File: src/rtl/alu_pkg.sv
// ALU control encodings shared by the arbiter and the instruction decoder.
package alu_pkg;

   localparam logic [3:0] ALU_ADD = 4'b0000;
   localparam logic [3:0] ALU_SUB = 4'b0001;
   localparam logic [3:0] ALU_AND = 4'b0010;
   localparam logic [3:0] ALU_OR  = 4'b0011;
   localparam logic [3:0] ALU_SLT = 4'b0101;
   localparam logic [3:0] ALU_SLL = 4'b0110;
   localparam logic [3:0] ALU_SRL = 4'b1000;
   localparam logic [3:0] ALU_SRA = 4'b1110;

   // True for the codes the ALU actually implements; anything else yields x from the ALU.
   function automatic logic is_legal_ctrl(input logic [3:0] c);
      case (c)
         ALU_ADD, ALU_SUB, ALU_AND, ALU_OR,
         ALU_SLT, ALU_SLL, ALU_SRL, ALU_SRA: return 1'b1;
         default:                            return 1'b0;
      endcase
   endfunction

endpackage

File: src/rtl/rr_arbiter.sv
// Round-robin arbiter: one-hot grant searched from a rotating pointer.
module rr_arbiter #(
   parameter int N = 2
) (
   input  logic         i_clk,
   input  logic         i_rst_n,
   input  logic [N-1:0] i_req,
   input  logic         i_advance,
   output logic [N-1:0] o_grant
);

   localparam int PW = (N > 1) ? $clog2(N) : 1;

   logic [PW-1:0] r_ptr;
   logic [PW-1:0] w_idx;
   logic [PW-1:0] w_gidx;
   logic          w_found;

   // First requester at or after the pointer, wrapping modulo N.
   always_comb begin
      o_grant = '0;
      w_idx   = '0;
      w_gidx  = '0;
      w_found = 1'b0;
      for (int k = 0; k < N; k++) begin
         w_idx = PW'((int'(r_ptr) + k) % N);
         if (!w_found && i_req[w_idx]) begin
            o_grant[w_idx] = 1'b1;
            w_gidx         = w_idx;
            w_found        = 1'b1;
         end
      end
   end

   // Pointer moves just past the winner so it becomes lowest priority next cycle.
   always_ff @(posedge i_clk or negedge i_rst_n) begin
      if (!i_rst_n)
         r_ptr <= '0;
      else if (i_advance && w_found)
         r_ptr <= (w_gidx == PW'(N - 1)) ? '0 : w_gidx + 1'b1;
   end

endmodule

File: src/rtl/alu_arbiter.sv
// Shares one ALU among NREQ requesters: round-robin grant, operand mux,
// per-requester registered response buffers with illegal-code flagging.
module alu_arbiter
   import alu_pkg::*;
#(
   parameter int NREQ = 2,
   parameter int W    = 32
) (
   input  logic              i_clk,
   input  logic              i_rst_n,
   input  logic [NREQ-1:0]   i_req_valid,
   output logic [NREQ-1:0]   o_req_ready,
   input  logic [NREQ*W-1:0] i_req_a,
   input  logic [NREQ*W-1:0] i_req_b,
   input  logic [NREQ*4-1:0] i_req_ctrl,
   output logic [NREQ-1:0]   o_rsp_valid,
   input  logic [NREQ-1:0]   i_rsp_ready,
   output logic [NREQ*W-1:0] o_rsp_result,
   output logic [NREQ-1:0]   o_rsp_zero,
   output logic [NREQ-1:0]   o_rsp_err,
   output logic [W-1:0]      o_alu_a,
   output logic [W-1:0]      o_alu_b,
   output logic [3:0]        o_alu_ctrl,
   input  logic [W-1:0]      i_alu_result,
   input  logic              i_alu_zero
);

   logic                     r_rst_meta;
   logic                     r_rst_n;
   logic [NREQ-1:0]          r_rsp_valid;
   logic [NREQ-1:0]          r_rsp_zero;
   logic [NREQ-1:0]          r_rsp_err;
   logic [NREQ-1:0][W-1:0]   r_rsp_result;

   logic [NREQ-1:0]          w_elig;
   logic [NREQ-1:0]          w_grant;
   logic [W-1:0]             w_a;
   logic [W-1:0]             w_b;
   logic [3:0]               w_ctrl;
   logic                     w_legal;

   // Reset asserts asynchronously and releases on a clock edge.
   always_ff @(posedge i_clk or negedge i_rst_n) begin
      if (!i_rst_n) {r_rst_meta, r_rst_n} <= 2'b00;
      else          {r_rst_meta, r_rst_n} <= {1'b1, r_rst_meta};
   end

   // A requester may go if its buffer is empty or being drained this cycle;
   // nothing is eligible while reset is held, so req_ready drops immediately.
   assign w_elig = i_req_valid & (~r_rsp_valid | i_rsp_ready) & {NREQ{r_rst_n}};

   rr_arbiter #(.N(NREQ)) u_rr (
      .i_clk     (i_clk),
      .i_rst_n   (r_rst_n),
      .i_req     (w_elig),
      .i_advance (1'b1),
      .o_grant   (w_grant)
   );

   // One-hot operand mux; idle ALU inputs are driven to zero.
   always_comb begin
      w_a    = '0;
      w_b    = '0;
      w_ctrl = '0;
      for (int i = 0; i < NREQ; i++) begin
         if (w_grant[i]) begin
            w_a    = i_req_a[i*W +: W];
            w_b    = i_req_b[i*W +: W];
            w_ctrl = i_req_ctrl[i*4 +: 4];
         end
      end
   end

   assign w_legal = is_legal_ctrl(w_ctrl);

   // Response buffers: load on grant (illegal codes never capture the ALU's x),
   // otherwise drain on rsp_ready; contents hold while stalled.
   always_ff @(posedge i_clk or negedge r_rst_n) begin
      if (!r_rst_n) begin
         r_rsp_valid  <= '0;
         r_rsp_zero   <= '0;
         r_rsp_err    <= '0;
         r_rsp_result <= '0;
      end else begin
         for (int i = 0; i < NREQ; i++) begin
            if (w_grant[i]) begin
               r_rsp_valid[i]  <= 1'b1;
               r_rsp_err[i]    <= ~w_legal;
               r_rsp_result[i] <= w_legal ? i_alu_result : '0;
               r_rsp_zero[i]   <= w_legal & i_alu_zero;
            end else if (i_rsp_ready[i]) begin
               r_rsp_valid[i]  <= 1'b0;
            end
         end
      end
   end

   assign o_req_ready  = w_grant;
   assign o_alu_a      = w_a;
   assign o_alu_b      = w_b;
   assign o_alu_ctrl   = w_ctrl;
   assign o_rsp_valid  = r_rsp_valid;
   assign o_rsp_result = r_rsp_result;
   assign o_rsp_zero   = r_rsp_zero;
   assign o_rsp_err    = r_rsp_err;

endmodule

File: config.mk
export PLATFORM = ihp-sg13g2
export DESIGN_NAME = alu_arbiter
export DESIGN_NICKNAME = d
export VERILOG_FILES = /design/src/rtl/alu_pkg.sv /design/src/rtl/rr_arbiter.sv /design/src/rtl/alu_arbiter.sv
export SDC_FILE = /design/constraint.sdc
export NUM_CORES = 1
export LEC_CHECK = 0
export BUFFER_PORTS_ARGS = -buffer_cell sg13g2_buf_2
export CORE_ASPECT_RATIO = 0.8
export CORE_MARGIN = 20
export CORE_UTILIZATION = 35
export DETAILED_ROUTE_END_ITERATION = 16
export PLACE_DENSITY_LB_ADDON = 0.3
export SETUP_SLACK_MARGIN = 0.3
export SYNTH_ARGS = -nofsm -noshare
export SYNTH_HDL_FRONTEND = slang
export SYNTH_SLANG_ARGS = --single-unit
File: constraint.sdc
create_clock -name i_clk -period 4.05 [get_ports i_clk]
set_input_delay 0.81 -clock i_clk [delete_from_list [all_inputs] [get_ports i_clk]]
set_output_delay 0.81 -clock i_clk [all_outputs]
set_load 0.01 [all_outputs]
==> results of run 1 <==
layer usage:
| metal | vias up | GRT usage (%) |
|---|---|---|
| Metal2 | 2076 | 23.41 |
| Metal4 | 2 | 0.1415 |
| Metal5 | - | 0 |
| Metal1 | 2324 | - |
| Metal3 | 151 | 18.98 |
synth_stat cells (all sizes together):
master,number,area [um2]
buf,38,352.0
a21o,3,38.10
nor4,1,10.89
and2,3,27.22
mux2,2,36.29
nand2,137,994.3
dfrbpq,73,3576
nand2b,4,36.29
o21ai,67,607.8
tiehi,1,7.258
nor2b,2,18.14
inv,70,391.9
a221oi,1,14.52
a22oi,68,737.7
sequential cells by signal, summed over array words and instances, names as in the netlist:
signal / flops
o_rsp_result: 64
u_rr.r_ptr: 1
o_rsp_valid: 2
r_rst_n: 1
o_rsp_zero: 2
r_rst_meta: 1
o_rsp_err: 2
through the flow:
step	setup WS, ns	std cells	total power [mW]
2_1_floorplan	0.9559	470	1.490
3_3_place_gp	1.070	812	1.796
3_5_place_dp	0.9768	812	1.808
4_1_cts	0.9684	836	2.655
5_1_grt	0.8199	836	2.744
6_report	0.9488	836	2.639
cell families (layout without fill, tap and decap cells):
kind of cell / Yosys count / count (layout)
compound gates: 139 / 139
buf+inv: 108 / 474
flops: 73 / 73
mux: 2 / 2
other cells: 1 / 1
simple gates: 147 / 147
final cells by class:
cell class | instances | area [um2] | area share [%]
clock buffer | 17 | 749.3 | 7.032
multi-input combinational | 288 | 2524 | 23.68
sequential | 73 | 3576 | 33.56
inverter | 70 | 391.9 | 3.678
clock inverter | 7 | 38.10 | 0.3576
timing repair buffer | 380 | 3369 | 31.62
tie | 1 | 7.258 | 0.06811
power by group through the flow:
stage | registers, mW | logic [mW] | clock network (mW)
finish | 1.27 | 0.524 | 0.842
global route | 1.29 | 0.575 | 0.883
CTS | 1.27 | 0.530 | 0.851
detailed placement | 1.28 | 0.529 | 0
global placement | 1.28 | 0.518 | 0
floorplan | 1.31 | 0.182 | 0
worst max path at each step:
stage	from	endpoint	slack [ns]	depth (start not counted)
finish	i_rsp_ready[1]	o_alu_a[8]	0.95	12
global route	i_rsp_ready[1]	o_alu_a[8]	0.82	12
CTS	i_rsp_ready[1]	o_alu_a[8]	0.97	12
detailed placement	i_rsp_ready[1]	o_alu_a[8]	0.98	12
global placement	i_req_valid[1]	o_alu_b[2]	1.07	12
floorplan	r_rst_n	o_alu_a[0]	0.96	10
==> results.tsv, run 1 <==
metric	value	unit
finalSetupTns	0	ns
holdWs	0.1982	ns
yosys.area_share.simple	15.87	%
vias_per_cell	5.446	
metal4_length	930	um
portBuffers	314	
netlist_instances	470	
ys_seq_elements	73	
hp-class	reg2reg	
final_common_cell	buf_2	
final_util	56.47	%
fmax	322.5	MHz
violations	fanout limit	
antenna_found_initial	0	
grt_usage	10.50	%
dieArea	0.03244	mm2
drc	0	
dp_hpwl	22250	um
worstPathMaxFanout	8	
grt_max_degree	17	
cts_tree	built	
rsz0062_at_grt	false	
nFillCells	1032	
clkTransAtPathRegs	0.03	ns
drv_fanout	1	
clkPwrFrac	31.9	%
slew_headroom	73.23	%
grt_pass1_wl	36880	um
finalSetupViolations	0	
skew	0.004984	ns
fp.coreArea	0.01887	mm2
cp_common_cell	buf_1	
power_frac_comb	19.9	%
start_util	36.31	%
clockRootBuffer	buf_8	
drt_iter0_drc	213	
synth_comb_area_leader	compound AO/OA/AOI/OAI gates	
r2r_slack	1.64	ns
stdcell_area	0.01066	mm2
fin_nets	1006	
path_buf_inv	8	
crit_family	buffers and inverters	
hold_buffers	0	
htreeDepth	4	
die_w	196.4	um
insertion_delay	0.29	ns
hold_viol_final	0	
swShare	22.51	%
finalWirelength	25840	um
min_path_cells	0	
r2r_end	o_rsp_result[15]	
cp-start-kind	input port	
maxCapViolCount	0	
area_growth_syn_to_layout	55.54	%
synth_compound_area_share	20.42	%
cts_buffer_depth	2	
cp_slowest_stage_delay	0.22	ns
cts_setup_buffers	0	
power_switching	0.5939	mW
crit_arrival	2.29	ns
tightest_slew	0.6713	ns
hold_end	r_rst_n	
dpl_cell_area	0.009869	mm2
firstDrtPassIters	5	
n_antenna_cell	0	
wl_metal2	11400	um
synthMuxAreaShare	0.5299	%
clock_sinks	73	
ir_drop	4.661	mV
drv_slew	0	
total_leakage_power	598.2	nW
crit_slowest_cell	a21o_1	
power.internal	2.044	mW
status	finished, violations left	
top_layer_used	Metal5	
dr_total_vias	4553	
chipHeight	165.1	um
grt_pass1_vias	4756	
crit_chain	buf_2, nand2b_1, nand2b_1, a21o_1, inv_4, buf_1, buf_1, buf_1, buf_1, a22oi_1, inv_1, buf_2	
drive_above_1_share	40.67	%
yosysUniqueCellTypes	18	
gp_congestion	0.7737	
nWellTaps	0	
fin_crit_sh	76.57	%
cts_buffers	17	
cp.required	3.24	ns
route.metal3.wl	13510	um
avgSynthCellArea	14.58	um2
yosys_warnings	1	
synthXorXnorAreaFrac	0	%
synth_nets	645	
min_from	r_rst_meta	
mostFrequentLayoutCells	319 x buf_2, 137 x nand2_1, 75 x inv_1	
min_period	3.101	ns
ant_nets	0	
placementRows	32	
ys_seq_area_share	52.22	%
endpoint_kind	output port	
io_pins	315	
reg2reg_from	r_rst_n	
route.detailed.wl_per_inst	30.91	um
powerDensity	247.6	mW/mm2
cts_resized	0	
grt_overflow	0	
syn_area	0.006851	mm2
pwr-share-seq	48.2	%
rr_worst_depth	11	
critPathKind	in2out	
No activity file was read; power rests on OpenSTA's default activity.
==> run 2, diff against run 1 <==
Clock period 4.05 ns to 3.1 ns, I/O delays scaled along.
==> run 2 against run 1 <==
Against the previous run: the run still ends with fanout limit unresolved; clock-buffer cell count rose by 8; global-route usage rose by 0.25 points; die area did not move; sequential power rose by 31%; register-to-register slack got worse by 0.61 ns; sequential share of layout area fell by 0.15 points; core utilization rose by 0.28 points; cell area rose by 0.49%; critical endpoint is now o_alu_a[17].
==> results.tsv, run 2 (synthesis gave the netlist of run 1 again) <==
metric	value	unit
maxCapViolCount	0	
worstPathMaxFanout	8	
antenna_found_initial	0	
total_leakage_power	597.3	nW
fin_crit_sh	81.12	%
vias_per_cell	5.397	
fin_nets	1008	
hold_viol_final	0	
drt_iter0_drc	244	
cp_slowest_stage_delay	0.25	ns
portBuffers	314	
cp.required	2.48	ns
powerDensity	325.2	mW/mm2
clkPwrFrac	32.7	%
drv_fanout	1	
firstDrtPassIters	5	
drc	0	
cts_resized	0	
endpoint	o_alu_a[17]	
finalSetupTns	0	ns
slew_headroom	89.55	%
cts_buffer_depth	2	
power_frac_comb	19.5	%
layout.cells.non_filler	846	
status	finished, violations left	
tightest_slew	0.2620	ns
dieArea	0.03244	mm2
critPathKind	in2out	
fp.coreArea	0.01887	mm2
path_buf_inv	7	
crit_arrival	1.89	ns
clock_sinks	73	
clockRootBuffer	buf_8	
chipHeight	165.1	um
drive_above_1_share	39.83	%
cts_tree	built	
insertion_delay	0.29	ns
finalSetupViolations	0	
rr_worst_depth	12	
area_growth_syn_to_layout	56.30	%
clkTransAtPathRegs	0.03	ns
hp-class	reg2reg	
ant_nets	0	
cp-start-kind	input port	
grt_overflow	0	
skew	0.002808	ns
crit_family	buffers and inverters	
final_util	56.75	%
cp.depth	11	
htreeDepth	4	
power_switching	0.7860	mW
fmax	397.6	MHz
start_util	36.31	%
drv_slew	0	
r2r_slack	1.03	ns
placed_cells_incl_taps	814	
cp_common_cell	buf_1	
final_common_cell	buf_2	
min_period	2.515	ns
nWellTaps	0	
finalWirelength	26140	um
pwr-share-seq	47.8	%
grt_usage	10.75	%
n_antenna_cell	0	
ir_drop	5.268	mV
die_w	196.4	um
violations	fanout limit	
nFillCells	1030	
grt_max_degree	17	
cts_buffers	17	
crit_start	i_rsp_ready[0]	
min_from	r_rst_meta	
dp_hpwl	22850	um
crit_slowest_cell	a21o_1	
io_pins	315	
placementRows	32	
dr_total_vias	4566	
power.internal	2.696	mW
r2r_end	o_rsp_result[53]	
hold_buffers	0	
grt_pass1_wl	37570	um
route.detailed.wl_per_inst	30.90	um
endpoint_kind	output port	
largest_reg_flops	64	
grt_pass1_vias	4773	
rsz0062_at_grt	false	
crit_chain	buf_2, nand2b_1, nand2b_1, a21o_1, inv_4, buf_1, buf_1, buf_1, a22oi_1, inv_1, buf_2	
swShare	22.57	%
cts_setup_buffers	0	
reg2reg_from	r_rst_n	
gp_congestion	0.7848	
mostFrequentLayoutCells	316 x buf_2, 137 x nand2_1, 75 x inv_1	
## run 2: worst min path at each step
| stage | cells after the start | endpoint | slack (ns) |
|---|---|---|---|
| detailed placement | 0 | r_rst_n | 0.19 |
| global route | 0 | r_rst_n | 0.20 |
| CTS | 0 | r_rst_n | 0.20 |
| global placement | 0 | r_rst_n | 0.19 |
| floorplan | 0 | r_rst_n | 0.18 |
| finish | 0 | r_rst_n | 0.20 |
## run 2: area by class of cell
| type | instances | area [um2] | share of cell area [%] |
|---|---|---|---|
| inverter | 70 | 391.9 | 3.660 |
| sequential | 73 | 3578 | 33.41 |
| clock buffer | 25 | 807.4 | 7.540 |
| timing repair buffer | 382 | 3362 | 31.40 |
| clock inverter | 7 | 38.10 | 0.3558 |
| multi-input combinational | 288 | 2524 | 23.57 |
| tie | 1 | 7.258 | 0.06777 |
## run 2: through the flow
stage	worst slack, ns	cell area, um2	hold WS, ns	power (mW)
final	0.5852	10710	0.1953	3.483
after floorplan	0.7440	6853	0.1836	1.944
after global routing	0.4516	10710	0.2040	3.629
after global placement	0.6538	9863	0.1893	2.347
after detailed placement	0.6016	9863	0.1908	2.365
after CTS	0.5935	10710	0.1985	3.511
## run 2: power groups by stage
stage                     clock network [mW]  registers (mW)  logic, mW
after floorplan                            0            1.71      0.237
after global placement                     0            1.67      0.676
after detailed placement                   0            1.68      0.688
after CTS                               1.15            1.67      0.692
after global routing                    1.19            1.68      0.753
final                                   1.14            1.66      0.681
## run 2: per-layer routing
layer | vias up | global-route usage, % | wire (um)
Metal5 | - | 0 | 0
Metal4 | 0 | 0.2123 | 1031
Metal3 | 162 | 19.03 | 13480
Metal2 | 2062 | 24.42 | 11630
Metal1 | 2342 | - | -
==> run 3, diff against run 2 <==
Clock period 3.1 ns to 2.4 ns, I/O delays scaled along.
==> run 3 against run 2 <==
Against the previous run: the flow still finishes with violations (fanout limit); largest power group unchanged; die area unchanged; sequential cell count did not move; power rose by 30%; cell area rose by 0.92%; critical path type unchanged.
==> results.tsv, run 3 (synthesis gave the netlist of run 1 again) <==
metric	value	unit
cts_buffer_depth	2	
dieArea	0.03244	mm2
vias_per_cell	5.438	
clockRootBuffer	buf_8	
crit_chain	buf_2, nand2b_1, nand2b_1, a21o_2, inv_4, buf_4, buf_4, buf_4, a22oi_1, inv_1, buf_2	
chipHeight	165.1	um
slew_headroom	90.28	%
tightest_slew	0.2438	ns
violations	fanout limit	
path_buf_inv	7	
dp_hpwl	22090	um
cp_slowest_stage_delay	0.18	ns
grt_pass1_vias	4728	
fmax	505.4	MHz
drive_above_1_share	42.30	%
area_growth_syn_to_layout	57.73	%
nWellTaps	0	
critPathKind	in2out	
mostFrequentLayoutCells	321 x buf_2, 137 x nand2_1, 75 x inv_1	
finalSetupViolations	0	
stdcell_area	0.01081	mm2
final_util	57.27	%
min_path_cells	0	
die_w	196.4	um
min_period	1.978	ns
drc	0	
cts_buffers	17	
status	finished, violations left	
rsz0062_at_grt	true	
powerDensity	417.7	mW/mm2
rr_worst_depth	10	
placementRows	32	
cp_common_cell	buf_4	
worstPathMaxFanout	8	
grt_usage	10.43	%
drv_fanout	1	
skew	0.009064	ns
grt_max_degree	17	
finalSetupTns	0	ns
hold_end	r_rst_n	
htreeDepth	4	
final_common_cell	buf_2	
antenna_found_initial	0	
r2r_end	o_rsp_err[0]	
finalWirelength	25680	um
route.detailed.wl_per_inst	30.42	um
hp-class	reg2reg	
ant_nets	0	
holdWs	0.1921	ns
portBuffers	314	
fin_crit_sh	82.44	%
endpoint_kind	output port	
drt_iter0_drc	210	
maxCapViolCount	0	
reg2reg_from	r_rst_n	
firstDrtPassIters	5	
r2r_slack	0.59	ns
cts_tree	built	
grt_overflow	0	
gp_congestion	0.7049	
drv_slew	0	
hold_viol_final	0	
n_antenna_cell	0	
crit_arrival	1.50	ns
clkTransAtPathRegs	0.03	ns
fp.coreArea	0.01887	mm2
crit_family	buffers and inverters	
fin_nets	1006	
grt_pass1_wl	36900	um
power	4.514	mW
dr_total_vias	4590	
insertion_delay	0.30	ns
clock_sinks	73	
min_from	r_rst_meta	
io_pins	315	
dpl_cell_area	0.009856	mm2
ir_drop	9.571	mV
hold_buffers	0	
cp-start-kind	input port	
crit_slowest_cell	a21o_2	
largest_reg_flops	64	
start_util	36.31	%
cp.required	1.92	ns
total_leakage_power	586.4	nW
-- run 3: timing repair --
action                                 4_1_cts  5_1_grt
endpoints found under the hold margin        0        0
cloned                                       0        0
pin swaps                                    0        0
resized for setup                            7       17
setup buffers                                0        2
setup endpoints to repair                   23       43
-- run 3: power breakdown --
group | internal [mW] | switching [mW] | total, mW
clock | 1.04 | 0.426 | 1.47
sequential | 2.04 | 0.109 | 2.15
combinational | 0.412 | 0.483 | 0.896
total | 3.50 | 1.02 | 4.51
-- run 3: worst register-to-register path, stage by stage (launching register included) --
cell and delay [ns]:
dfrbpq_2 0.23, nand2_1 0.07, nand2b_1 0.11, a21o_1 0.16
inv_4 0.06, buf_1 0.17, a22oi_1 0.15, a221oi_1 0.24
buf_4 0.19, buf_1 0.18, mux2_1 0.13
-- run 3: per-layer routing --
| metal | track usage (%) | up-vias | routed length [um] |
|---|---|---|---|
| Metal1 | - | 2337 | - |
| Metal2 | 25.28 | 2124 | 12910 |
| Metal3 | 17.24 | 129 | 11830 |
| Metal4 | 0.2406 | 0 | 936 |
| Metal5 | 0 | - | 0 |
-- run 3: final cells by class --
type / instances / area (um2)
clock buffers: 25 / 807.4
clock inverters: 7 / 38.10
fillers: 1058 / 8063
inverters: 70 / 391.9
multi-input cells: 288 / 2526
flip-flops and latches: 73 / 3578
tie cells: 1 / 7.258
repair buffers: 380 / 3458
-- run 3: worst max-delay path by stage --
stage | start | to | slack, ns | depth (start not counted)
floorplan | r_rst_n | o_alu_a[0] | 0.30 | 10
global placement | i_rsp_ready[0] | o_alu_b[24] | 0.33 | 11
detailed placement | i_rsp_ready[1] | o_rsp_err[1] | 0.29 | 11
CTS | r_rst_n | o_alu_a[0] | 0.31 | 10
global route | r_rst_n | o_alu_a[6] | 0.30 | 10
finish | i_rsp_ready[0] | o_alu_a[30] | 0.42 | 11
-- run 3: per-stage QoR --
step	cells	setup slack, ns
finish	844	0.4216
global placement	810	0.3286
detailed placement	810	0.2903
global route	844	0.2952
floorplan	470	0.3036
CTS	842	0.3128
